[src/rtl/layer3_weight_dispatcher_pkg.sv]
// Shared definitions for the layer weight dispatchers: state encoding,
// default layer3 word counts and the counter width helper.
package layer3_weight_dispatcher_pkg;

  localparam int unsigned DEFAULT_DATA_WIDTH = 32;
  localparam int unsigned L3_NUM_W1 = 128 * 256 * 1;
  localparam int unsigned L3_NUM_W2 = 256 * 256 * 9;
  localparam int unsigned L3_NUM_W3 = 128 * 256 * 1;

  typedef enum logic [1:0] {
    IDLE  = 2'd0,
    LOAD1 = 2'd1,
    LOAD2 = 2'd2,
    LOAD3 = 2'd3
  } dispatch_state_e;

  // Width able to index the largest conv; never narrower than one bit.
  function automatic int unsigned cnt_width(input int unsigned n1,
                                            input int unsigned n2,
                                            input int unsigned n3);
    int unsigned m;
    m = n1;
    if (n2 > m) m = n2;
    if (n3 > m) m = n3;
    return (m > 1) ? $clog2(m) : 1;
  endfunction

endpackage

[src/rtl/layer3_weight_dispatcher_if.sv]
// Upstream stream, per-conv weight ports and status of the weight dispatcher.
interface layer3_weight_dispatcher_if
  import layer3_weight_dispatcher_pkg::*;
#(
  parameter int unsigned DATA_WIDTH = DEFAULT_DATA_WIDTH
);
  logic                  start;
  logic                  valid_in;
  logic [DATA_WIDTH-1:0] weight_in;
  logic                  ready_out;
  logic                  valid_weight_out1;
  logic [DATA_WIDTH-1:0] weight_out1;
  logic                  valid_weight_out2;
  logic [DATA_WIDTH-1:0] weight_out2;
  logic                  valid_weight_out3;
  logic [DATA_WIDTH-1:0] weight_out3;
  logic                  busy;
  logic                  done;

  modport master (
    output start, valid_in, weight_in,
    input  ready_out, valid_weight_out1, weight_out1, valid_weight_out2, weight_out2,
    input  valid_weight_out3, weight_out3, busy, done
  );

  modport slave (
    input  start, valid_in, weight_in,
    output ready_out, valid_weight_out1, weight_out1, valid_weight_out2, weight_out2,
    output valid_weight_out3, weight_out3, busy, done
  );
endinterface

[src/rtl/layer3_weight_dispatcher_weight_word_counter.sv]
// Word counter for one conv load: counts accepted words and wraps to 0 on the
// terminal index so the next conv starts from word 0.
module layer3_weight_dispatcher_weight_word_counter #(
  parameter int unsigned CNT_WIDTH = 1
) (
  input  logic                 clk,
  input  logic                 reset,
  input  logic                 clear,
  input  logic                 en,
  input  logic [CNT_WIDTH-1:0] last_idx,
  output logic                 tc_c
);
  logic [CNT_WIDTH-1:0] count;

  assign tc_c = (count == last_idx);

  always_ff @(posedge clk or posedge reset) begin
    if (reset) begin
      count <= '0;
    end else if (clear || (en && tc_c)) begin
      count <= '0;
    end else if (en) begin
      count <= count + CNT_WIDTH'(1);
    end
  end
endmodule

[src/rtl/layer3_weight_dispatcher.sv]
// Steers a serial weight stream in order onto the conv1, conv2 and conv3
// weight ports of the layer3 downsampling block.
module layer3_weight_dispatcher
  import layer3_weight_dispatcher_pkg::*;
#(
  parameter int unsigned DATA_WIDTH = DEFAULT_DATA_WIDTH,
  parameter int unsigned NUM_W1     = L3_NUM_W1,
  parameter int unsigned NUM_W2     = L3_NUM_W2,
  parameter int unsigned NUM_W3     = L3_NUM_W3,
  parameter int unsigned CNT_WIDTH  = cnt_width(NUM_W1, NUM_W2, NUM_W3)
) (
  input logic                       clk,
  input logic                       reset,
  layer3_weight_dispatcher_if.slave bus
);
  dispatch_state_e       state;
  logic                  accept_c;
  logic                  tc_c;
  logic [CNT_WIDTH-1:0]  last_idx_c;
  logic                  valid1, valid2, valid3, done_q;
  logic [DATA_WIDTH-1:0] word1, word2, word3;

  assign accept_c = bus.valid_in && (state != IDLE);

  // Terminal word index of the conv currently being loaded.
  always_comb begin
    last_idx_c = '0;
    case (state)
      LOAD1:   last_idx_c = CNT_WIDTH'(NUM_W1 - 1);
      LOAD2:   last_idx_c = CNT_WIDTH'(NUM_W2 - 1);
      LOAD3:   last_idx_c = CNT_WIDTH'(NUM_W3 - 1);
      default: last_idx_c = '0;
    endcase
  end

  layer3_weight_dispatcher_weight_word_counter #(
    .CNT_WIDTH (CNT_WIDTH)
  ) u_counter (
    .clk      (clk),
    .reset    (reset),
    .clear    (state == IDLE),
    .en       (accept_c),
    .last_idx (last_idx_c),
    .tc_c     (tc_c)
  );

  // Load sequencing with registered strobes; data registers hold between strobes.
  always_ff @(posedge clk or posedge reset) begin
    if (reset) begin
      state  <= IDLE;
      valid1 <= 1'b0;
      valid2 <= 1'b0;
      valid3 <= 1'b0;
      done_q <= 1'b0;
      word1  <= '0;
      word2  <= '0;
      word3  <= '0;
    end else begin
      valid1 <= 1'b0;
      valid2 <= 1'b0;
      valid3 <= 1'b0;
      done_q <= 1'b0;
      case (state)
        IDLE: begin
          if (bus.start) state <= LOAD1;
        end
        LOAD1: begin
          if (accept_c) begin
            valid1 <= 1'b1;
            word1  <= bus.weight_in;
            if (tc_c) state <= LOAD2;
          end
        end
        LOAD2: begin
          if (accept_c) begin
            valid2 <= 1'b1;
            word2  <= bus.weight_in;
            if (tc_c) state <= LOAD3;
          end
        end
        LOAD3: begin
          if (accept_c) begin
            valid3 <= 1'b1;
            word3  <= bus.weight_in;
            if (tc_c) begin
              state  <= IDLE;
              done_q <= 1'b1;
            end
          end
        end
        default: state <= IDLE;
      endcase
    end
  end

  assign bus.ready_out         = (state != IDLE);
  assign bus.busy              = (state != IDLE);
  assign bus.done              = done_q;
  assign bus.valid_weight_out1 = valid1;
  assign bus.valid_weight_out2 = valid2;
  assign bus.valid_weight_out3 = valid3;
  assign bus.weight_out1       = word1;
  assign bus.weight_out2       = word2;
  assign bus.weight_out3       = word3;
endmodule

[src/flat_wrapper.sv]
// flat-port wrapper written by rule: the top's interface ports become plain ports
module layer3_weight_dispatcher_flat import layer3_weight_dispatcher_pkg::*;
#(
  parameter int unsigned DATA_WIDTH = DEFAULT_DATA_WIDTH,
  parameter int unsigned NUM_W1     = L3_NUM_W1,
  parameter int unsigned NUM_W2     = L3_NUM_W2,
  parameter int unsigned NUM_W3     = L3_NUM_W3,
  parameter int unsigned CNT_WIDTH  = cnt_width(NUM_W1, NUM_W2, NUM_W3)
)
  (clk, reset, bus_start, bus_valid_in, bus_weight_in, bus_ready_out, bus_valid_weight_out1, bus_weight_out1, bus_valid_weight_out2, bus_weight_out2, bus_valid_weight_out3, bus_weight_out3, bus_busy, bus_done);
  layer3_weight_dispatcher_if #(.DATA_WIDTH(DATA_WIDTH)) bus_i ();
  input logic clk;
  input logic reset;
  input wire logic [$bits(bus_i.start)-1:0] bus_start;
  input wire logic [$bits(bus_i.valid_in)-1:0] bus_valid_in;
  input wire logic [$bits(bus_i.weight_in)-1:0] bus_weight_in;
  output wire logic [$bits(bus_i.ready_out)-1:0] bus_ready_out;
  output wire logic [$bits(bus_i.valid_weight_out1)-1:0] bus_valid_weight_out1;
  output wire logic [$bits(bus_i.weight_out1)-1:0] bus_weight_out1;
  output wire logic [$bits(bus_i.valid_weight_out2)-1:0] bus_valid_weight_out2;
  output wire logic [$bits(bus_i.weight_out2)-1:0] bus_weight_out2;
  output wire logic [$bits(bus_i.valid_weight_out3)-1:0] bus_valid_weight_out3;
  output wire logic [$bits(bus_i.weight_out3)-1:0] bus_weight_out3;
  output wire logic [$bits(bus_i.busy)-1:0] bus_busy;
  output wire logic [$bits(bus_i.done)-1:0] bus_done;
  assign bus_i.start = bus_start;
  assign bus_i.valid_in = bus_valid_in;
  assign bus_i.weight_in = bus_weight_in;
  assign bus_ready_out = bus_i.ready_out;
  assign bus_valid_weight_out1 = bus_i.valid_weight_out1;
  assign bus_weight_out1 = bus_i.weight_out1;
  assign bus_valid_weight_out2 = bus_i.valid_weight_out2;
  assign bus_weight_out2 = bus_i.weight_out2;
  assign bus_valid_weight_out3 = bus_i.valid_weight_out3;
  assign bus_weight_out3 = bus_i.weight_out3;
  assign bus_busy = bus_i.busy;
  assign bus_done = bus_i.done;
  layer3_weight_dispatcher #(.DATA_WIDTH(DATA_WIDTH), .NUM_W1(NUM_W1), .NUM_W2(NUM_W2), .NUM_W3(NUM_W3), .CNT_WIDTH(CNT_WIDTH)) u_core (.clk(clk), .reset(reset), .bus(bus_i));
endmodule
[config.mk]
export PLATFORM = asap7
export DESIGN_NAME = layer3_weight_dispatcher_flat
export DESIGN_NICKNAME = d
export VERILOG_FILES = /design/src/rtl/layer3_weight_dispatcher_pkg.sv /design/src/rtl/layer3_weight_dispatcher_if.sv /design/src/rtl/layer3_weight_dispatcher_weight_word_counter.sv /design/src/rtl/layer3_weight_dispatcher.sv /design/src/flat_wrapper.sv
export SDC_FILE = /design/constraint.sdc
export NUM_CORES = 1
export LEC_CHECK = 0
export ABC_AREA = 1
export BUFFER_PORTS_ARGS = -buffer_cell BUFx4_ASAP7_75t_R
export CORE_AREA = 1 1 16.7 16.9
export CORNER = BC
export DETAILED_ROUTE_END_ITERATION = 8
export DIE_AREA = 0 0 17.7 17.9
export PLACE_DENSITY = 0.57
export SKIP_CTS_REPAIR_TIMING = 1
export SLEW_MARGIN = 10
export SYNTH_ARGS = -nofsm -noshare
export SYNTH_HDL_FRONTEND = slang
export SYNTH_SLANG_ARGS = --single-unit
export TNS_END_PERCENT = 100
[constraint.sdc]
# times in ps, capacitances in fF
create_clock -name clk -period 352 [get_ports clk]
set_input_delay 35.2 -clock clk [delete_from_list [all_inputs] [get_ports clk]]
set_output_delay 35.2 -clock clk [all_outputs]
set_load 2 [all_outputs]
==> metrics.cfg, run 1 <==
[worst_setup_path]
critical_path.slowest_cell = DFFASRHQNx1
endpoint_kind = register
criticalPathCategory = register to register
reg2reg_to = u_core.u_counter.count[11]
reg2reg_slack_ps = 110
required_ps = 397
crit_arrival_ps = 287
worst_path_largest_cell_delay_ps = 69
reg2reg_depth = 7
crit_path_frequent_cell = NOR2x2
path_max_fanout = 14
crit_path_start_kind = register
startpoint = u_core.state[1]
worstReg2RegStart = u_core.state[1]
crit_chain = INVx4 > NAND2x1 > NOR2x1 > NOR2x2 > NOR2x2 > AOI21x1 > AND3x4

[grt]
grt_start_max_net_pins = 76
overflow = 0
grt_usage_pct = 7.362
grt_pass1_wl_um = 2946
grt_pass1_vias = 5402

[synth]
synth-seq-area-share_pct = 54.76
syn-cell-area_sq_um = 84.46
synth.distinct_cells = 25
synth.largest_area_cell = DFFASRHQNx1
synthTopCellsByArea = DFFASRHQNx1 55%, AO21x1 10%, AND3x1 7.4%, INVx1 6.2%, NOR2x1 6.1%
ys_ff_latch = 122
yosys_warnings = 1
synth_top_area_share_pct = 54.76
avgSynthCellArea_sq_um = 0.1429
syn_inst = 591

[cts]
cts_htree_levels = 4
cts_tree = done
cts_buffers = 17
clock_latency_ps = 61
clkTransAtPathRegs_ps = 12
cts_num_sinks = 122
root_buffer = BUFx4
cts_buffer_depth = 2

[sta]
min_period_over_period_pct = 68.82
period_needed_ps = 242.2
setup_viol = 0
report.final.slew_viol_count = 0
finalSetupTns_ps = 0
final_hold_viol_count = 0
fin_skew_ps = 3.933
relSlewSlack_pct = 29.74
fmax_ghz = 4.128
rsz0062_at_grt = no
worst_pin_slew_ps = 224.8
hold-worst-slack_ps = 1.498

[finish]
final_common_cell = BUFx4
diodes = 0
synthToLayoutAreaGrowth_pct = 34.11
layout.nets = 914
layout-drive-gt1-share_pct = 27.95
fillers = 1305
final_cell_mix = 138 x BUFx4, 122 x DFFASRHQNx1, 122 x TIEHIx1
post-route-util_pct = 46.19
fin_cells = 1007

[detailed_routing]
ant_nets = 0
drc = 0
post_drt_via_cell_ratio = 6.023
avgRoutedWirePerCell_um = 1.893
finalWirelength_um = 1906
wl_m4_um = 129
wl_m2_um = 791
vias = 6065
wl_m3_um = 906
dr.pass1.iters = 4
drtIter0Drc = 146

[placed_design]
dpl.cell_count = 942
dp_hpwl_um = 1322
place_congestion = 0.5464
portBuffers = 137

[power_and_ir_drop]
max-vdd-ir-drop_mv = 3.591
power.leakage_uw = 0.06409
p_per_area_nw_per_um2 = 11330
total_power_uw = 1283

[outcome]
outcome = completed

[floorplan]
rows = 58
initial_utilization_pct = 34.44
die-area_sq_um = 316.8
design.core.area_sq_um = 245.2
die_h_um = 17.90
io-pin-count = 138
die_width_um = 17.70

[run]
cap_violations = 0

[hold_path]
hold_path_class = primary input to asynchronous set/reset pin

## metrics by stage
step	area (sq um)	setup WS, ps
after floorplan	89.75	90.41
after CTS	110.9	109.0
after global routing	113.3	101.2
final	113.3	109.8
after detailed placement	105.5	112.7
after global placement	105.5	115.4
## metal layers
metal	part of all wire (%)	up-vias	GRT usage (%)
M3	48	328	13.81
M6	0	0	0
M1	-	2290	-
M7	0	-	0
M4	6.8	91	2.045
M5	4.1	0	2.724
M2	42	3356	17.78
## sequential cells by signal, summed over array words and instances (netlist names)
| register | flops |
|---|---|
| u_core.bus.valid_weight_out2 | 1 |
| u_core.bus.valid_weight_out1 | 1 |
| u_core.bus.done | 1 |
| u_core.bus.valid_weight_out3 | 1 |
| u_core.bus.weight_out3 | 32 |
| u_core.bus.weight_out2 | 32 |
| u_core.u_counter.count | 20 |
| u_core.state | 2 |
| u_core.bus.weight_out1 | 32 |
## how the worst max path moves through the flow
| stage | endpoint | slack [ps] | depth (start not counted) |
|---|---|---|---|
| final | u_core.u_counter.count[11] | 110 | 7 |
| after global routing | u_core.u_counter.count[11] | 101 | 7 |
| after CTS | u_core.u_counter.count[11] | 109 | 7 |
| after detailed placement | u_core.u_counter.count[5] | 113 | 7 |
| after global placement | u_core.u_counter.count[5] | 115 | 7 |
| after floorplan | u_core.bus.done | 90 | 1 |
## kinds of logic (layout without fill, tap and decap cells)
family / after synthesis / in the layout / share of synthesized area (%)
and+or+nand+nor: 196 / 196 / 22.84
buffers and inverters: 154 / 333 / 9.442
other: 1 / 122 / 0.05179
AOI/OAI and AO/OA: 117 / 117 / 12.72
xor gates and xnor gates: 1 / 1 / 0.1899
DFF: 122 / 122 / 54.76
## synthesized netlist by cell type, drive strengths merged
library cell    n
AND2            9
AND3           79
AO21           98
AOI21           7
BUF            30
DFFASRHQN     122
INV           124
NAND2          25
NAND3           4
NOR2           66
NOR3            6
OA21            3
OAI21           9
OR2             5
OR3             1
OR4             1
TIEHI           1
XOR2            1
## layout make-up
cell class	count	area (sq um)	area share [%]
Clock buffer	21	4.184	3.694
Clock inverter	11	1.225	1.081
Inverter	124	5.570	4.917
Multi-Input combinational cell	314	30.21	26.67
Sequential cell	122	46.25	40.83
Tap cell	116	3.383	2.986
Tie cell	122	5.336	4.711
Timing Repair Buffer	177	17.12	15.11
## critical path: cells and delay by family (launching register included)
kind	cells	cell delay, ps
AOI/OAI and AO/OA	1	55
buffers and inverters	1	12
and+or+nand+nor	5	87
DFF	1	69
## where the power goes
part | total [uW] | internal, uW | switching (uW)
logic | 224 | 112 | 111
registers | 463 | 432 | 31.3
clock network | 596 | 352 | 244
No activity file was read; power rests on OpenSTA's default activity.
==> inputs of run 2 (changes only) <==
--- a/config.mk
+++ b/config.mk
@@ -11,7 +11,7 @@
 export CORNER = BC
 export DETAILED_ROUTE_END_ITERATION = 8
 export DIE_AREA = 0 0 17.7 17.9
-export PLACE_DENSITY = 0.57
+export PLACE_DENSITY = 0.59
 export SKIP_CTS_REPAIR_TIMING = 1
 export SLEW_MARGIN = 10
 export SYNTH_ARGS = -nofsm -noshare
==> constraint.sdc (replaced) <==
# times in ps, capacitances in fF
create_clock -name clk -period 220 [get_ports clk]
set_input_delay 22 -clock clk [delete_from_list [all_inputs] [get_ports clk]]
set_output_delay 22 -clock clk [all_outputs]
set_load 2 [all_outputs]
==> run 2 against run 1 <==
Against the previous run: via count grew 7.1%; register-to-register slack worse by 95 ps; combinational power up 75%; highest routed layer unchanged; worst hold slack gained 0.46 ps; sequential share of layout area decreased by 1.7 points; utilization rose by 2.0 points; largest cell class unchanged.
==> metrics.cfg, run 2 (same netlist as run 1, synthesis figures left out) <==
[placed_design]
pre_cts_slack_ps = 20.40  ; -92.35 ps
place_congestion = 0.5404  ; -1.1%
dp_hpwl_um = 1394  ; +5.5%
portBuffers = 137  ; unchanged
dpl.cell_count = 957  ; +1.6%

[sta]
fin_skew_ps = 3.440  ; -0.4921 ps
min_period_over_period_pct = 94.80
fmax_ghz = 4.795
fin_ws_ps = 11.43  ; -98.32 ps
setup_viol = 0  ; unchanged
report.final.slew_viol_count = 0  ; unchanged
worst_pin_slew_ps = 109.4  ; -115.5 ps
relSlewSlack_pct = 65.83  ; +36 points
final_hold_viol_count = 0  ; unchanged
rsz0062_at_grt = no
period_needed_ps = 208.6

[grt]
grt_pass1_vias = 5597  ; +3.6%
grt_pass1_wl_um = 3005  ; +2.0%
grt_start_max_net_pins = 43  ; -43%
overflow = 0  ; unchanged
grt_usage_pct = 7.472  ; +0.11 points

[detailed_routing]
wl_m3_um = 969  ; +7.0%
drc = 0  ; unchanged
top_layer_used = M5
finalWirelength_um = 1994  ; +4.6%
ant_nets = 0  ; unchanged
post_drt_via_cell_ratio = 6.041  ; +0.30%
avgRoutedWirePerCell_um = 1.855  ; -2.0%
vias = 6494  ; +7.1%
wl_m2_um = 791  ; unchanged
drtIter0Drc = 131  ; -10%
dr.pass1.iters = 3  ; -1
wl_m4_um = 166  ; +29%

[floorplan]
rows = 58  ; unchanged
die_h_um = 17.90  ; unchanged
design.core.area_sq_um = 245.2  ; unchanged
die_width_um = 17.70  ; unchanged
initial_utilization_pct = 34.44  ; unchanged
io-pin-count = 138  ; unchanged
die-area_sq_um = 316.8  ; unchanged

[worst_setup_path]
path_depth = 4  ; -3
crit_path_start_kind = register
critical-path-top-delay-family = flip-flops
criticalPathCategory = register to output pin
reg2reg_slack_ps = 15  ; -95 ps
worst_path_largest_cell_delay_ps = 53  ; -16 ps
path_max_fanout = 4  ; -10
crit_chain = BUFx3 > AND2x2 > INVx2 > BUFx4
endpoint_kind = output pin
worst-path-buf-inv = 3  ; +2
reg2reg_depth = 8  ; +1
required_ps = 198  ; -199 ps
critical_path.slowest_cell = DFFASRHQNx1
crit_arrival_ps = 187  ; -101 ps

[power_and_ir_drop]
power.leakage_uw = 0.06789  ; +5.9%
max-vdd-ir-drop_mv = 6.306  ; +76%
p_per_area_nw_per_um2 = 17100  ; +51%

[run]
cap_violations = 0  ; unchanged

[cts]
clkTransAtPathRegs_ps = 11  ; about the same
clock_latency_ps = 61  ; about the same
cts_num_sinks = 122  ; unchanged
cts_tree = done
cts_buffer_depth = 2  ; unchanged
cts_buffers = 17  ; unchanged
root_buffer = BUFx4
cts_htree_levels = 4  ; unchanged

[hold_path]
hold_path_class = primary input to register
hold_depth = 4

[finish]
diodes = 0  ; unchanged
final_cell_mix = 138 x BUFx4, 122 x DFFASRHQNx1, 122 x TIEHIx1
layout-drive-gt1-share_pct = 33.16  ; +5.2 points
layout.nets = 982  ; +7.4%
synthToLayoutAreaGrowth_pct = 39.86
fin_cells = 1075  ; +6.8%
final_common_cell = BUFx4

[outcome]
outcome = completed

## run 2: cell count changes in the layout (fill, tap and decap cells not counted)
cell,delta
BUFx2,+51
BUFx12,-2
INVx1,-1
INVx4,-1
BUFx3,+17
INVx2,+1
INVx3,+4
INVx5,-1
## run 2: layout make-up
type                       instances  area [sq um]
multi-input combinational        314         30.21
clock inverter                    13         1.327
fill                            1278         127.1
clock buffer                      19         3.718
tap                              116         3.383
timing repair buffer             245         22.32
inverter                         124         5.584
tie                              122         5.336
sequential                       122         46.25
## run 2: report_power, final
group / total, uW / switching, uW / internal (uW)
registers: 737 / 46.5 / 691
logic: 391 / 190 / 202
clock network: 891 / 386 / 505
total: 2020 / 622 / 1400
## run 2: path summary, 6_finish.rpt
check | startpoint | end
worst max-delay path | u_core.state[0] | bus_ready_out
worst min-delay path | bus_weight_in[31] | u_core.bus.weight_out2[31]
worst max register to register | u_core.u_counter.count[3] | u_core.u_counter.count[5]
worst min register to register | u_core.bus.weight_out3[2] | u_core.bus.weight_out3[2]
max in group asynchronous | reset | u_core.bus.weight_out2[6]
min in group asynchronous | reset | u_core.bus.weight_out2[26]
## run 2: worst register-to-register path, stage delays in order (launching register included)
cell,delay [ps]
DFFASRHQNx1,52
NOR2x2,17
NAND2x2,17
NOR2x2,18
INVx2,11
NOR2x2,11
AOI21x1,12
BUFx3,24
AND3x4,27
## run 2: through the flow
| step | hold WS, ps | TNS [ps] | utilization (%) | cell area (sq um) | power [uW] |
|---|---|---|---|---|---|
| 5_1_grt | -0.5138 | 0 | 48.17 | 118.1 | 2080 |
| 3_3_place_gp | 43.80 | 0 | 43.54 | 106.8 | 1108 |
| 3_5_place_dp | 43.96 | 0 | 43.54 | 106.8 | 1109 |
| 2_1_floorplan | 23.52 | 0 | - | 89.77 | 1013 |
| 4_1_cts | -21.82 | -7.989 | 45.59 | 111.8 | 2000 |
| 6_report | 1.955 | 0 | 48.17 | 118.1 | 2019 |
## run 2: metal layers
metal	vias to the layer above	track usage, %
M1	2426	-
M4	97	2.362
M3	389	14.72
M2	3582	17.62
M6	0	0
M7	-	0
M5	0	1.986
==> inputs of run 3 (changes only) <==
--- a/config.mk
+++ b/config.mk
@@ -7,11 +7,11 @@
 export LEC_CHECK = 0
 export ABC_AREA = 1
 export BUFFER_PORTS_ARGS = -buffer_cell BUFx4_ASAP7_75t_R
-export CORE_AREA = 1 1 16.7 16.9
+export CORE_AREA = 1 1 23.1 12.3
 export CORNER = BC
 export DETAILED_ROUTE_END_ITERATION = 8
-export DIE_AREA = 0 0 17.7 17.9
-export PLACE_DENSITY = 0.59
+export DIE_AREA = 0 0 24.1 13.3
+export PLACE_DENSITY = 0.57
 export SKIP_CTS_REPAIR_TIMING = 1
 export SLEW_MARGIN = 10
 export SYNTH_ARGS = -nofsm -noshare
==> constraint.sdc (replaced) <==
# times in ps, capacitances in fF
create_clock -name clk -period 240 [get_ports clk]
set_input_delay 24 -clock clk [delete_from_list [all_inputs] [get_ports clk]]
set_output_delay 24 -clock clk [all_outputs]
set_load 2 [all_outputs]
==> run 3 against run 2 <==
Against the previous run: worst setup slack improved by 5.9 ps; die area rose by 1.2%; routed wire length rose by 6.2%; combinational power fell by 12%; critical path depth fell by 1; final area barely moved; flip-flop and latch count did not move; final cell count fell by 5.5%; critical endpoint is now bus_busy; largest cell class unchanged.
==> metrics.cfg, run 3 (same netlist as run 1, synthesis figures left out) <==
[sta]
fin_ws_ps = 17.32  ; +5.891 ps
setup_viol = 0  ; unchanged
worst_pin_slew_ps = 148.5  ; +39.17 ps
rsz0062_at_grt = no
relSlewSlack_pct = 53.59  ; -12 points
finalSetupTns_ps = 0  ; unchanged
report.final.slew_viol_count = 0  ; unchanged
period_needed_ps = 222.7
hold-worst-slack_ps = 2.801  ; +0.8461 ps
final_hold_viol_count = 0  ; unchanged
fin_skew_ps = 5.184  ; +1.743 ps
min_period_over_period_pct = 92.78
fmax_ghz = 4.491

[power_and_ir_drop]
max-vdd-ir-drop_mv = 9.517  ; +51%
p_seq_share_pct = 29.9  ; -6.6 points
p_sw_uw = 581.7  ; -6.5%
p_per_area_nw_per_um2 = 19360  ; +13%
power.internal_uw = 1703  ; +22%
comb_power_share_pct = 15.1  ; -4.3 points
p_clk_share_pct = 55.0  ; +11 points
power.leakage_uw = 0.06955  ; +2.5%
swShare_pct = 25.46  ; -5.4 points

[hold_path]
hold_end = u_core.bus.weight_out1[9]
hold_path_class = primary input to register
min_from = bus_weight_in[9]
hold_depth = 3  ; -1

[placed_design]
pre_cts_slack_ps = 25.19  ; +4.795 ps
portBuffers = 137  ; unchanged
dp_hpwl_um = 1462  ; +4.9%
place_congestion = 0.5438  ; +0.63%
dpl.cell_count = 916  ; -4.3%

[detailed_routing]
wl_m2_um = 1014  ; +28%
wl_m3_um = 800  ; -17%
finalWirelength_um = 2118  ; +6.2%
post_drt_via_cell_ratio = 6.344  ; +5.0%
ant_nets = 0  ; unchanged
avgRoutedWirePerCell_um = 2.085  ; +12%
drtIter0Drc = 137  ; +4.6%
dr.pass1.iters = 4  ; +1
wl_m4_um = 237  ; +43%
drc = 0  ; unchanged
vias = 6445  ; -0.75%

[grt]
overflow = 0  ; unchanged
grt_pass1_vias = 5381  ; -3.9%
grt_usage_pct = 8.068  ; +0.60 points
grt_pass1_wl_um = 3153  ; +4.9%
grt_start_max_net_pins = 60  ; +40%

[finish]
diodes = 0  ; unchanged
synthToLayoutAreaGrowth_pct = 39.76  ; about the same
layout.nets = 957  ; -2.5%
fin_cells = 1016  ; -5.5%
seqCellArea_sq_um = 46.25  ; unchanged
final_common_cell = BUFx4
final_cell_mix = 137 x BUFx4, 122 x DFFASRHQNx1, 122 x TIEHIx1
post-route-util_pct = 48.40  ; +0.23 points
layout-drive-gt1-share_pct = 31.26  ; -1.9 points
multi_input_area_sq_um = 30.21  ; unchanged
fillers = 1288  ; +0.78%

[cts]
root_buffer = BUFx8
cts_num_sinks = 122  ; unchanged
clkTransAtPathRegs_ps = 9  ; -2 ps
clock_latency_ps = 60  ; -2 ps
cts_buffers = 17  ; unchanged
cts_tree = done
cts_buffer_depth = 2  ; unchanged
cts_htree_levels = 4  ; unchanged

[worst_setup_path]
critical_path.slowest_cell = DFFASRHQNx1
reg2reg_slack_ps = 20  ; +5 ps
critical-path-top-delay-family = flip-flops
crit_chain = AND2x2 > INVx1 > BUFx4
worst-path-buf-inv = 2  ; -1
required_ps = 216  ; +18 ps
crit_path_start_kind = register
crit_arrival_ps = 199  ; +12 ps
path_max_fanout = 7  ; +3
reg2reg_to = u_core.u_counter.count[4]
endpoint_kind = output pin
worstReg2RegStart = u_core.state[1]
worst_path_largest_cell_delay_ps = 69  ; +15 ps
reg2reg_depth = 8  ; unchanged
criticalPathCategory = register to output pin

[run]
cap_violations = 0  ; unchanged

[floorplan]
initial_utilization_pct = 34.63  ; +0.19 points
rows = 41  ; -29%
design.core.area_sq_um = 243.9  ; -0.55%
die_h_um = 13.30  ; -26%
io-pin-count = 138  ; unchanged
die_width_um = 24.10  ; +36%
die-area_sq_um = 320.5  ; +1.2%

[outcome]
outcome = completed

==> run 3: stage by stage <==
step | power, uW | cell area (sq um)
after detailed placement | 1014 | 105.3
after global placement | 1013 | 105.3
after CTS | 2276 | 113.1
after floorplan | 928.1 | 89.77
after global routing | 2348 | 118.0
final | 2285 | 118.0
==> run 3: area by class of cell <==
class / count / share of cell area, %
Tap cell: 82 / 2.026
Clock inverter: 2 / 0.1359
Clock buffer: 30 / 6.423
Multi-Input combinational cell: 314 / 25.59
Sequential cell: 122 / 39.18
Timing Repair Buffer: 220 / 17.40
Inverter: 124 / 4.718
Tie cell: 122 / 4.521
==> run 3: worst max-delay path by stage <==
stage	from	cells past startpoint	end
final	u_core.state[1]	3	bus_busy
after global routing	u_core.state[1]	3	bus_busy
after CTS	u_core.state[1]	3	bus_busy
after detailed placement	u_core.state[1]	8	u_core.u_counter.count[4]
after global placement	u_core.state[1]	8	u_core.u_counter.count[5]
after floorplan	u_core.u_counter.count[13]	7	u_core.u_counter.count[11]
==> run 3: worst reg2reg max path, stage delays in order (launching register included) <==
cell         delay (ps)
DFFASRHQNx1          69
INVx4                13
NAND2x1              11
NOR2x1               19
NOR2x2               11
NOR2x2               13
AOI21x1              10
BUFx3                28
AND3x4               32
==> run 3: power by group through the flow <==
stage	sequential, uW	combinational (uW)	clock [uW]
floorplan	690	238	0
global placement	692	321	0
detailed placement	692	322	0
CTS	683	323	1270
global route	685	363	1300
finish	682	346	1260
==> run 3: layer usage <==
layer  up-vias  global-route usage, %  share of wire, %
M5           0                  2.247               3.1
M2        3575                  22.12                48
M6           0                      0                 0
M3         405                  11.95                38
M1        2376                      -                 -
M7           -                      0                 0
M4          89                  4.225                11
